<file path="src/rtl/seg7_pkg.sv">
// seg7_pkg: shared constants and types for the seven-segment scan controller.
//   SEG7_BLANK - active-low segment pattern with every segment dark
//   NIB_BLANK  - nibble code the decoder renders as a blank digit
//   NIB_DASH   - nibble code the decoder renders as a centre dash (sign)
//   scanState_e - per-slot phase: StGuard (anti-ghost blank) or StShow (lit)
package seg7_pkg;

  localparam logic [6:0] SEG7_BLANK = 7'h7F;
  localparam logic [3:0] NIB_BLANK  = 4'hF;
  localparam logic [3:0] NIB_DASH   = 4'hE;

  typedef enum logic {StGuard, StShow} scanState_e;

endpackage

</file>
<file path="src/rtl/seven_seg.sv">
// seven_seg: combinational hex to seven-segment decoder, active-low outputs.
// Ports:
//   iNIB  [3:0] - nibble to display; NIB_DASH shows a dash, NIB_BLANK shows nothing
//   oSEG7 [6:0] - active-low segments {g,f,e,d,c,b,a}
module seven_seg
  import seg7_pkg::*;
(
  input  logic [3:0] iNIB,
  output logic [6:0] oSEG7
);

  always_comb begin
    oSEG7 = SEG7_BLANK;
    case (iNIB)
      4'h0:      oSEG7 = 7'b1000000;
      4'h1:      oSEG7 = 7'b1111001;
      4'h2:      oSEG7 = 7'b0100100;
      4'h3:      oSEG7 = 7'b0110000;
      4'h4:      oSEG7 = 7'b0011001;
      4'h5:      oSEG7 = 7'b0010010;
      4'h6:      oSEG7 = 7'b0000010;
      4'h7:      oSEG7 = 7'b1111000;
      4'h8:      oSEG7 = 7'b0000000;
      4'h9:      oSEG7 = 7'b0010000;
      4'hA:      oSEG7 = 7'b0001000;
      4'hB:      oSEG7 = 7'b0000011;
      4'hC:      oSEG7 = 7'b1000110;
      4'hD:      oSEG7 = 7'b0100001;
      NIB_DASH:  oSEG7 = 7'b0111111;
      NIB_BLANK: oSEG7 = SEG7_BLANK;
      default:   oSEG7 = SEG7_BLANK;
    endcase
  end

endmodule

</file>
<file path="src/rtl/seg7_scan_ctrl.sv">
// seg7_scan_ctrl: time-multiplexed scan of NDIG common-anode digits through one
// shared seven_seg decoder, with a blank guard at each slot start and a
// double-buffered display value that only changes on frame boundaries.
// Optional feature: define SEG7_LZB_EN for leading-zero blanking (digit 0 never blanked).
// Parameters: NDIG (1..8), PRESCALE (cycles per slot, >= GUARD+2), GUARD (>= 1).
// Ports:
//   iCLK, iRST_N      - clock, asynchronous active-low reset
//   iDATA [4*NDIG-1:0] - packed nibbles, digit 0 rightmost
//   iDIG_EN [NDIG-1:0] - live per-digit enable
//   iLOAD             - capture iDATA into the shadow register
//   oSEG7 [6:0]       - active-low segments {g,f,e,d,c,b,a}, registered
//   oAN [NDIG-1:0]    - active-low digit select, registered
//   oFRAME            - one-cycle pulse on the first cycle of each frame
//   oPEND             - shadow holds data not yet promoted to the active value
module seg7_scan_ctrl
  import seg7_pkg::*;
#(
  parameter int unsigned NDIG     = 4,
  parameter int unsigned PRESCALE = 50000,
  parameter int unsigned GUARD    = 8
) (
  input  logic              iCLK,
  input  logic              iRST_N,
  input  logic [4*NDIG-1:0] iDATA,
  input  logic [NDIG-1:0]   iDIG_EN,
  input  logic              iLOAD,
  output logic [6:0]        oSEG7,
  output logic [NDIG-1:0]   oAN,
  output logic              oFRAME,
  output logic              oPEND
);

  localparam int unsigned CntW = $clog2(PRESCALE);
  localparam int unsigned IdxW = (NDIG > 1) ? $clog2(NDIG) : 1;

  logic [CntW-1:0]   cntQ, cntD;
  logic [IdxW-1:0]   idxQ, idxD;
  scanState_e        stateQ, stateD;
  logic [4*NDIG-1:0] shadowQ, shadowD;
  logic [4*NDIG-1:0] activeQ, activeD;
  logic              pendQ, pendD;
  logic [6:0]        segQ, segD;
  logic [NDIG-1:0]   anQ, anD;
  logic              frameQ, frameD;

  logic              slotEnd, frameWrap;
  logic [4*NDIG-1:0] dispData;
  logic [3:0]        nib;
  logic [6:0]        decSeg;

  assign slotEnd   = (cntQ == CntW'(PRESCALE - 1));
  assign frameWrap = slotEnd && (idxQ == IdxW'(NDIG - 1));

  // Counter, slot index and double buffer
  always_comb begin
    cntD    = slotEnd ? '0 : cntQ + CntW'(1);
    idxD    = idxQ;
    if (slotEnd) idxD = frameWrap ? '0 : idxQ + IdxW'(1);
    stateD  = (cntD < CntW'(GUARD)) ? StGuard : StShow;
    shadowD = shadowQ;
    activeD = activeQ;
    pendD   = pendQ;
    frameD  = frameWrap;
    if (frameWrap && pendQ) begin
      activeD = shadowQ;
      pendD   = 1'b0;
    end
    if (iLOAD) begin
      shadowD = iDATA;
      // A load landing on the wrap edge goes straight to the new frame.
      if (frameWrap) activeD = iDATA;
      else           pendD   = 1'b1;
    end
  end

`ifdef SEG7_LZB_EN
  // Blank zeros from the top digit down until the first nonzero nibble.
  always_comb begin
    logic leading;
    dispData = activeQ;
    leading  = 1'b1;
    for (int i = int'(NDIG) - 1; i >= 1; i--) begin
      if (leading && (activeQ[4*i +: 4] == 4'h0)) dispData[4*i +: 4] = NIB_BLANK;
      else                                       leading = 1'b0;
    end
  end
`else
  assign dispData = activeQ;
`endif

  // Slot mux written as a compare loop so non-power-of-two NDIG stays in range
  always_comb begin
    nib = NIB_BLANK;
    for (int i = 0; i < int'(NDIG); i++) begin
      if (idxQ == IdxW'(i)) nib = dispData[4*i +: 4];
    end
  end

  seven_seg uDec (
    .iNIB  (nib),
    .oSEG7 (decSeg)
  );

  always_comb begin
    segD = (stateQ == StShow) ? decSeg : SEG7_BLANK;
    anD  = '1;
    for (int i = 0; i < int'(NDIG); i++) begin
      anD[i] = !((stateQ == StShow) && (idxQ == IdxW'(i)) && iDIG_EN[i]);
    end
  end

  always_ff @(posedge iCLK or negedge iRST_N) begin
    if (!iRST_N) begin
      cntQ    <= '0;
      idxQ    <= '0;
      stateQ  <= StGuard;
      shadowQ <= {NDIG{NIB_BLANK}};
      activeQ <= {NDIG{NIB_BLANK}};
      pendQ   <= 1'b0;
      segQ    <= SEG7_BLANK;
      anQ     <= '1;
      frameQ  <= 1'b0;
    end else begin
      cntQ    <= cntD;
      idxQ    <= idxD;
      stateQ  <= stateD;
      shadowQ <= shadowD;
      activeQ <= activeD;
      pendQ   <= pendD;
      segQ    <= segD;
      anQ     <= anD;
      frameQ  <= frameD;
    end
  end

  assign oSEG7  = segQ;
  assign oAN    = anQ;
  assign oFRAME = frameQ;
  assign oPEND  = pendQ;

endmodule

</file>
<file path="config.mk">
export PLATFORM = asap7
export DESIGN_NAME = seg7_scan_ctrl
export DESIGN_NICKNAME = d
export VERILOG_FILES = /design/src/rtl/seg7_pkg.sv /design/src/rtl/seven_seg.sv /design/src/rtl/seg7_scan_ctrl.sv
export SDC_FILE = /design/constraint.sdc
export NUM_CORES = 1
export LEC_CHECK = 0
export ABC_AREA = 1
export BUFFER_PORTS_ARGS = -buffer_cell BUFx2_ASAP7_75t_R
export CORE_ASPECT_RATIO = 1.4
export CORE_MARGIN = 2.5
export CORE_UTILIZATION = 50
export CORNER = WC
export CTS_CLUSTER_SIZE = 14
export DETAILED_ROUTE_END_ITERATION = 10
export PLACE_DENSITY = 0.73
export SYNTH_ARGS = -nofsm -noshare
export SYNTH_HDL_FRONTEND = slang
export SYNTH_HIERARCHICAL = 1
export SYNTH_MINIMUM_KEEP_SIZE = 0
export SYNTH_SLANG_ARGS = --single-unit
</file>
<file path="constraint.sdc">
# times in ps, capacitances in fF
create_clock -name iCLK -period 610 [get_ports iCLK]
set_clock_uncertainty 15 [all_clocks]
set_input_delay 30.5 -clock iCLK [delete_from_list [all_inputs] [get_ports iCLK]]
set_output_delay 30.5 -clock iCLK [all_outputs]
set_load 5 [all_outputs]
</file>
==> results of run 1 <==
how the worst max path moves through the flow:
| stage | to | cells past startpoint | slack (ps) |
|---|---|---|---|
| 2_1_floorplan | oSEG7[2] | 10 | 83 |
| 3_3_place_gp | oSEG7[1] | 9 | 85 |
| 3_5_place_dp | oSEG7[1] | 9 | 75 |
| 4_1_cts | activeQ[6] | 11 | 65 |
| 5_1_grt | activeQ[6] | 11 | 44 |
| 6_report | activeQ[6] | 11 | 63 |
worst reg2reg max path, stage delays in order, from the launching register on:
cell,delay [ps]
DFFASRHQNx1,128
NOR2x2,48
INVx2,24
NOR2x1,26
NAND2x2,23
NOR2x2,38
NAND2x2,30
NOR2x1,61
BUFx6f,53
AOI22x1,20
NAND2x1,23
BUFx2,28
registers in the layout (all words and copies together) (netlist names):
name and cells:
shadowQ 16, cntQ 16, activeQ 16, stateQ 1, oPEND 1, oFRAME 1
idxQ 2, oSEG7 7, oAN 4
logic make-up after synthesis:
group / Yosys count
compound gates: 69
xor+xnor: 7
buf+inv: 90
flops: 64
other cells: 1
simple gates: 177
final cells by class:
class,count,share of cell area (%)
inverter,68,4.65
tie,64,4.09
sequential,64,35.5
clock inverter,1,0.107
clock buffer,15,2.66
timing repair buffer,86,9.36
multi-input combinational,253,39.7
tap,92,3.92
through the flow:
| stage | instances | power, mW | worst slack (ps) | area (um2) |
|---|---|---|---|---|
| final | 643 | 0.173 | 63.0 | 68.4 |
| after CTS | 641 | 0.174 | 64.9 | 68.3 |
| after global routing | 643 | 0.179 | 44.2 | 68.4 |
| after floorplan | 471 | 0.0895 | 83.0 | 60.2 |
| after detailed placement | 584 | 0.0953 | 74.7 | 63.4 |
| after global placement | 584 | 0.0951 | 85.1 | 63.4 |
cell usage after synthesis (all sizes together):
library cell / instances / area, um2
OA211: 4 / 0.467
NOR3: 5 / 0.933
NAND2: 66 / 6.36
AOI21: 8 / 0.933
NOR2: 63 / 5.98
TIEHI: 1 / 0.0437
AOI211: 1 / 0.175
AO21: 20 / 1.76
OR2: 8 / 0.700
OR4: 1 / 0.102
AND2: 12 / 1.22
OR3: 5 / 0.437
OA21: 8 / 0.816
OAI22: 2 / 0.292
OA22: 3 / 0.437
AND3: 2 / 0.175
DFFASRHQN: 64 / 24.3
NAND3: 15 / 2.54
XOR2: 6 / 0.962
OAI21: 21 / 2.45
AOI22: 2 / 0.292
INV: 68 / 3.18
BUF: 22 / 2.77
XNOR2: 1 / 0.160
cell usage in the layout, fill, tap and decap left out, types with 8 or more instances in the layout:
master,Yosys,final
BUFx4,0,9
NAND2x1,56,56
AOI21x1,8,8
NAND3x1,14,14
AO21x1,19,19
DFFASRHQNx1,64,64
NAND2x2,10,10
NOR2x1,55,55
OAI21x1,21,21
INVx1,62,62
OA21x2,8,8
BUFx2,8,85
TIEHIx1,1,64
AND2x2,9,9
OR2x2,8,8
NOR2x2,8,8
where the power goes:
group	total, mW	leakage [nW]	switching, mW	internal (mW)
clock network	0.0756	32.9	0.0327	0.0429
registers	0.0760	154	0.00133	0.0745
logic	0.0210	509	0.0117	0.00887
total	0.173	696	0.0456	0.126
layer usage:
metal / vias up / share of wire [%] / wire, um
M3: 122 / 54 / 514
M2: 1903 / 36 / 346
M5: 0 / 2.3 / 22
M4: 27 / 7.0 / 67
M1: 1456 / - / -
M7: - / 0 / 0
M6: 0 / 0 / 0
==> metrics, run 1 <==
Least-Margin Pin Slew=215 ps; Min-Delay Path Class=in -> async; ANT cells=0; max-capacitance violation count=0; Netlist cell types=37; compound-gate portion of the synthesized area=13.3%; CP startpoint kind=flop; die footprint=249 um2; GR M2 Demand/Resource=10.3%; global-route wire length before repair=1640 um; PwrDens=2520 mW/mm2; clk buf depth=2; Post-DRT Antenna Nets=0; CTS root buffer=BUFx4; Reg2Reg Launch Point=cntQ[8]; wire per inst=1.48 um; Fillers=618; WP data arrival=591 ps; Register Area=24.3 um2; initial cell density of the core=51.3%; final setup fails=0; post-DP HPWL=764 um; Die Wd=14.1 um; Mapped Area=57.4 um2; die height=17.7 um; CP bufs+invs=3; final worst-path cycle share=89.7%; Post-Syn Area per Cell=0.141 um2; register area share after synthesis=42.2%; later-pin clock latency in the skew report=90 ps; setup bufs post-CTS=0; area grow syn2layout=19.1%; routed wire length=951 um; fmax=1.83 GHz; gr ovfl total=0; drt drc=0; core box area=112 um2; M3 global-route usage=10.4%; multi-input logic area=27.2 um2; Post-CTS Resized=0; unrepaired setup endpoints after global routing=no; final hold violations=0; Num CTS Buffers=9; I/O Buffers=35; fin util=61.1%; H-tree levels=3; xor/xnor share of the synthesized area=1.95%; relative slew slack=32.7%; total number of vias=3508; number of global-route vias before repair=3445; DR iter-0 viols=85; CTS tree=built; Worst R2R End=activeQ[6]; M4 usage in global routing=1.78%; Post-Route Setup TNS=0 ps; row count=46; Fin Hold WS=2.83 ps; max-slew violation count=0; placer congestion estimate=0.548; R2R Setup Slk=63 ps; CP Capture Type=flop; CTS clk-pin slew, worst paths=32 ps; Worst Reg-to-Reg Cells=11; flops & latches, synth=64; simple-gate portion of the synthesized area=32.1%; kind of critical path=reg -> reg; layout net count=569; share of post-route cells with drive strength above 1=31.0%; crit-path max cell delay=128 ps; Vias/cell=5.46; Adder-Cell Fraction of Synth Area=0%; clk sinks=64; Worst setup startpoint=cntQ[8]; leakage=696 nW; Yosys Warn Count=33; GR peak layer=M3; largest net degree at the start of global routing=35; Top Ports=36; status=finished, final reports clean; GRT Util Overall=4.93%; Slowest cell on crit path=DFFASRHQNx1; hold-fix buffers at CTS=41; Max VDD drop=0.800 mV; largest family of logic cells by synthesized area=simple AND/OR/NAND/NOR gates; CP top delay family=simple AND/OR/NAND/NOR gates; fin crit period=547 ps; Pre-Repair DR Iteration Count=4; CP required=654 ps; worst path cell trace=NOR2x2, INVx2, NOR2x1, NAND2x2, NOR2x2, NAND2x2, NOR2x1, BUFx6f, AOI22x1, NAND2x1, BUFx2; Post-Synthesis Cells=408; CP Max Fanout=8
Note: power is estimated with default switching activity, not from simulation.
==> run 2, diff against run 1 <==
--- a/config.mk
+++ b/config.mk
@@ -7,13 +7,16 @@
 export LEC_CHECK = 0
 export ABC_AREA = 1
 export BUFFER_PORTS_ARGS = -buffer_cell BUFx2_ASAP7_75t_R
+export CELL_PAD_IN_SITES_DETAIL_PLACEMENT = 1
+export CELL_PAD_IN_SITES_GLOBAL_PLACEMENT = 2
 export CORE_ASPECT_RATIO = 1.4
 export CORE_MARGIN = 2.5
-export CORE_UTILIZATION = 50
+export CORE_UTILIZATION = 41
 export CORNER = WC
 export CTS_CLUSTER_SIZE = 14
 export DETAILED_ROUTE_END_ITERATION = 10
-export PLACE_DENSITY = 0.73
+export PLACE_DENSITY = 0.85
+export SLEW_MARGIN = 20
 export SYNTH_ARGS = -nofsm -noshare
 export SYNTH_HDL_FRONTEND = slang
 export SYNTH_HIERARCHICAL = 1
==> run 2 against run 1 <==
  * Clock power down 14%
  * Final area down 0.51%
  * Combinational power about the same
  * Sequential share of layout area up 0.18 points
  * Critical path depth down 3
  * Hold slack better by 2.5 ps
  * Clock-buffer cell count down 1
  * Total power down 6.2%
  * Wire length up 13%
  * Core utilization down 11 points
  * Highest routed layer unchanged
  * Worst setup slack worse by 32 ps
  * First-iteration DRC count down 62%
==> metrics, run 2 (same netlist as run 1, synthesis figures left out) <==
status=finished, final reports clean; max-slew violation count=0; kind of critical path=reg -> reg; hold-fix buffers at CTS=38; routed wire length=1080 um; gr ovfl total=0; final worst slack=31.3 ps; fin crit period=579 ps; layout net count=566; core box area=137 um2; largest net degree at the start of global routing=35; Num CTS Buffers=9; Place WS=33.7 ps; wire per inst=1.66 um; CTS clk-pin slew, worst paths=30 ps; later-pin clock latency in the skew report=90 ps; total power=162 uW; PwrDens=2380 mW/mm2; Least-Margin Pin Slew=226 ps; die footprint=285 um2; unrepaired setup endpoints after global routing=no; final worst-path cycle share=94.9%; placer congestion estimate=0.532; final setup fails=0; clk buf depth=2; fin util=49.7%; row count=51; area grow syn2layout=18.5%; H-tree levels=3; max-capacitance violation count=0; Post-Route Setup TNS=0 ps; relative slew slack=29.5%; global-route wire length before repair=1790 um; Min-Delay Path Class=in -> reg; final hold violations=0; CP required=655 ps; fmax=1.73 GHz; commonest non-fill, non-tap cell in the layout=BUFx2; ANT cells=0; GRT Util Overall=4.76%; initial cell density of the core=42.0%; WP data arrival=623 ps; Pre-Repair DR Iteration Count=3; Vias/cell=5.47; leakage=681 nW; die height=19.0 um; share of post-route cells with drive strength above 1=30.4%; Regs by FF count=activeQ (16), cntQ (16), shadowQ (16); Die Wd=15.0 um; Post-CTS Resized=0; CTS tree=built; I/O Buffers=35; Max VDD drop=0.916 mV; DR iter-0 viols=32; clk sinks=64; commonest cells after routing, fill and taps aside=BUFx2 (84), DFFASRHQNx1 (64), TIEHIx1 (64), INVx1 (62), NAND2x1 (56); number of global-route vias before repair=3652; Top Ports=36; setup bufs post-CTS=0; drt drc=0; CTS root buffer=BUFx4; Post-DRT Antenna Nets=0; CP startpoint kind=flop; total number of vias=3545; post-DP HPWL=851 um; Worst Reg-to-Reg Cells=8; CP Max Fanout=10; Hold Path Depth=4; CP Capture Type=flop
## run 2: changes by cell type in the layout (fill, tap and decap cells not counted), sizes merged
cell / previous run / this run
BUF: 101 / 97
INV: 69 / 68
## run 2: worst paths after layout
path                       slack, ps  startpoint     endpoint
setup / recovery                  31     idxQ[0]     oSEG7[1]
hold / removal                     5  iDIG_EN[2]       oAN[2]
setup reg to reg                  31     idxQ[0]     oSEG7[1]
hold reg to reg                   75     cntQ[0]      cntQ[0]
max in group asynchronous        422      iRST_N     oSEG7[3]
min in group asynchronous          8      iRST_N  activeQ[14]
## run 2: area by class of cell
class,instances,area [um2]
multi-input combinational,253,27.2
inverter,68,3.18
clock buffer,14,1.52
fill,964,68.8
tap,102,2.97
tie,64,2.80
timing repair buffer,83,6.14
sequential,64,24.3
## run 2: report_power, final
part	switching, mW	internal (mW)	leakage, nW	total (mW)
registers	0.00131	0.0745	154	0.0760
clock network	0.0308	0.0340	25.2	0.0649
logic	0.0118	0.00872	502	0.0210
total	0.0439	0.117	681	0.162
## run 2: worst max-delay path: stages, from the launching register on
cell and delay [ps]:
DFFASRHQNx1 126, NOR2x1 59, INVx1 47, OA211x2 68, AOI22x1 84, AOI21x1 61
NAND2x1 32, AND2x4 31, OR2x2 24
## run 2: metrics by stage
step           std cells  cell area (um2)  hold WS (ps)
2_1_floorplan        471             60.2         -27.3
3_3_place_gp         594             63.6          51.3
3_5_place_dp         594             63.6          52.6
4_1_cts              646             67.9         0.176
5_1_grt              648             68.1        -0.581
6_report             648             68.1          5.36
## run 2: routing by layer
layer | wire length (um) | up-vias | GRT usage (%)
M1 | - | 1448 | -
M2 | 389 | 1990 | 8.88
M3 | 597 | 83 | 10.8
M4 | 57 | 24 | 1.80
M5 | 32 | 0 | 1.39
M6 | 0 | 0 | 0
M7 | 0 | - | 0
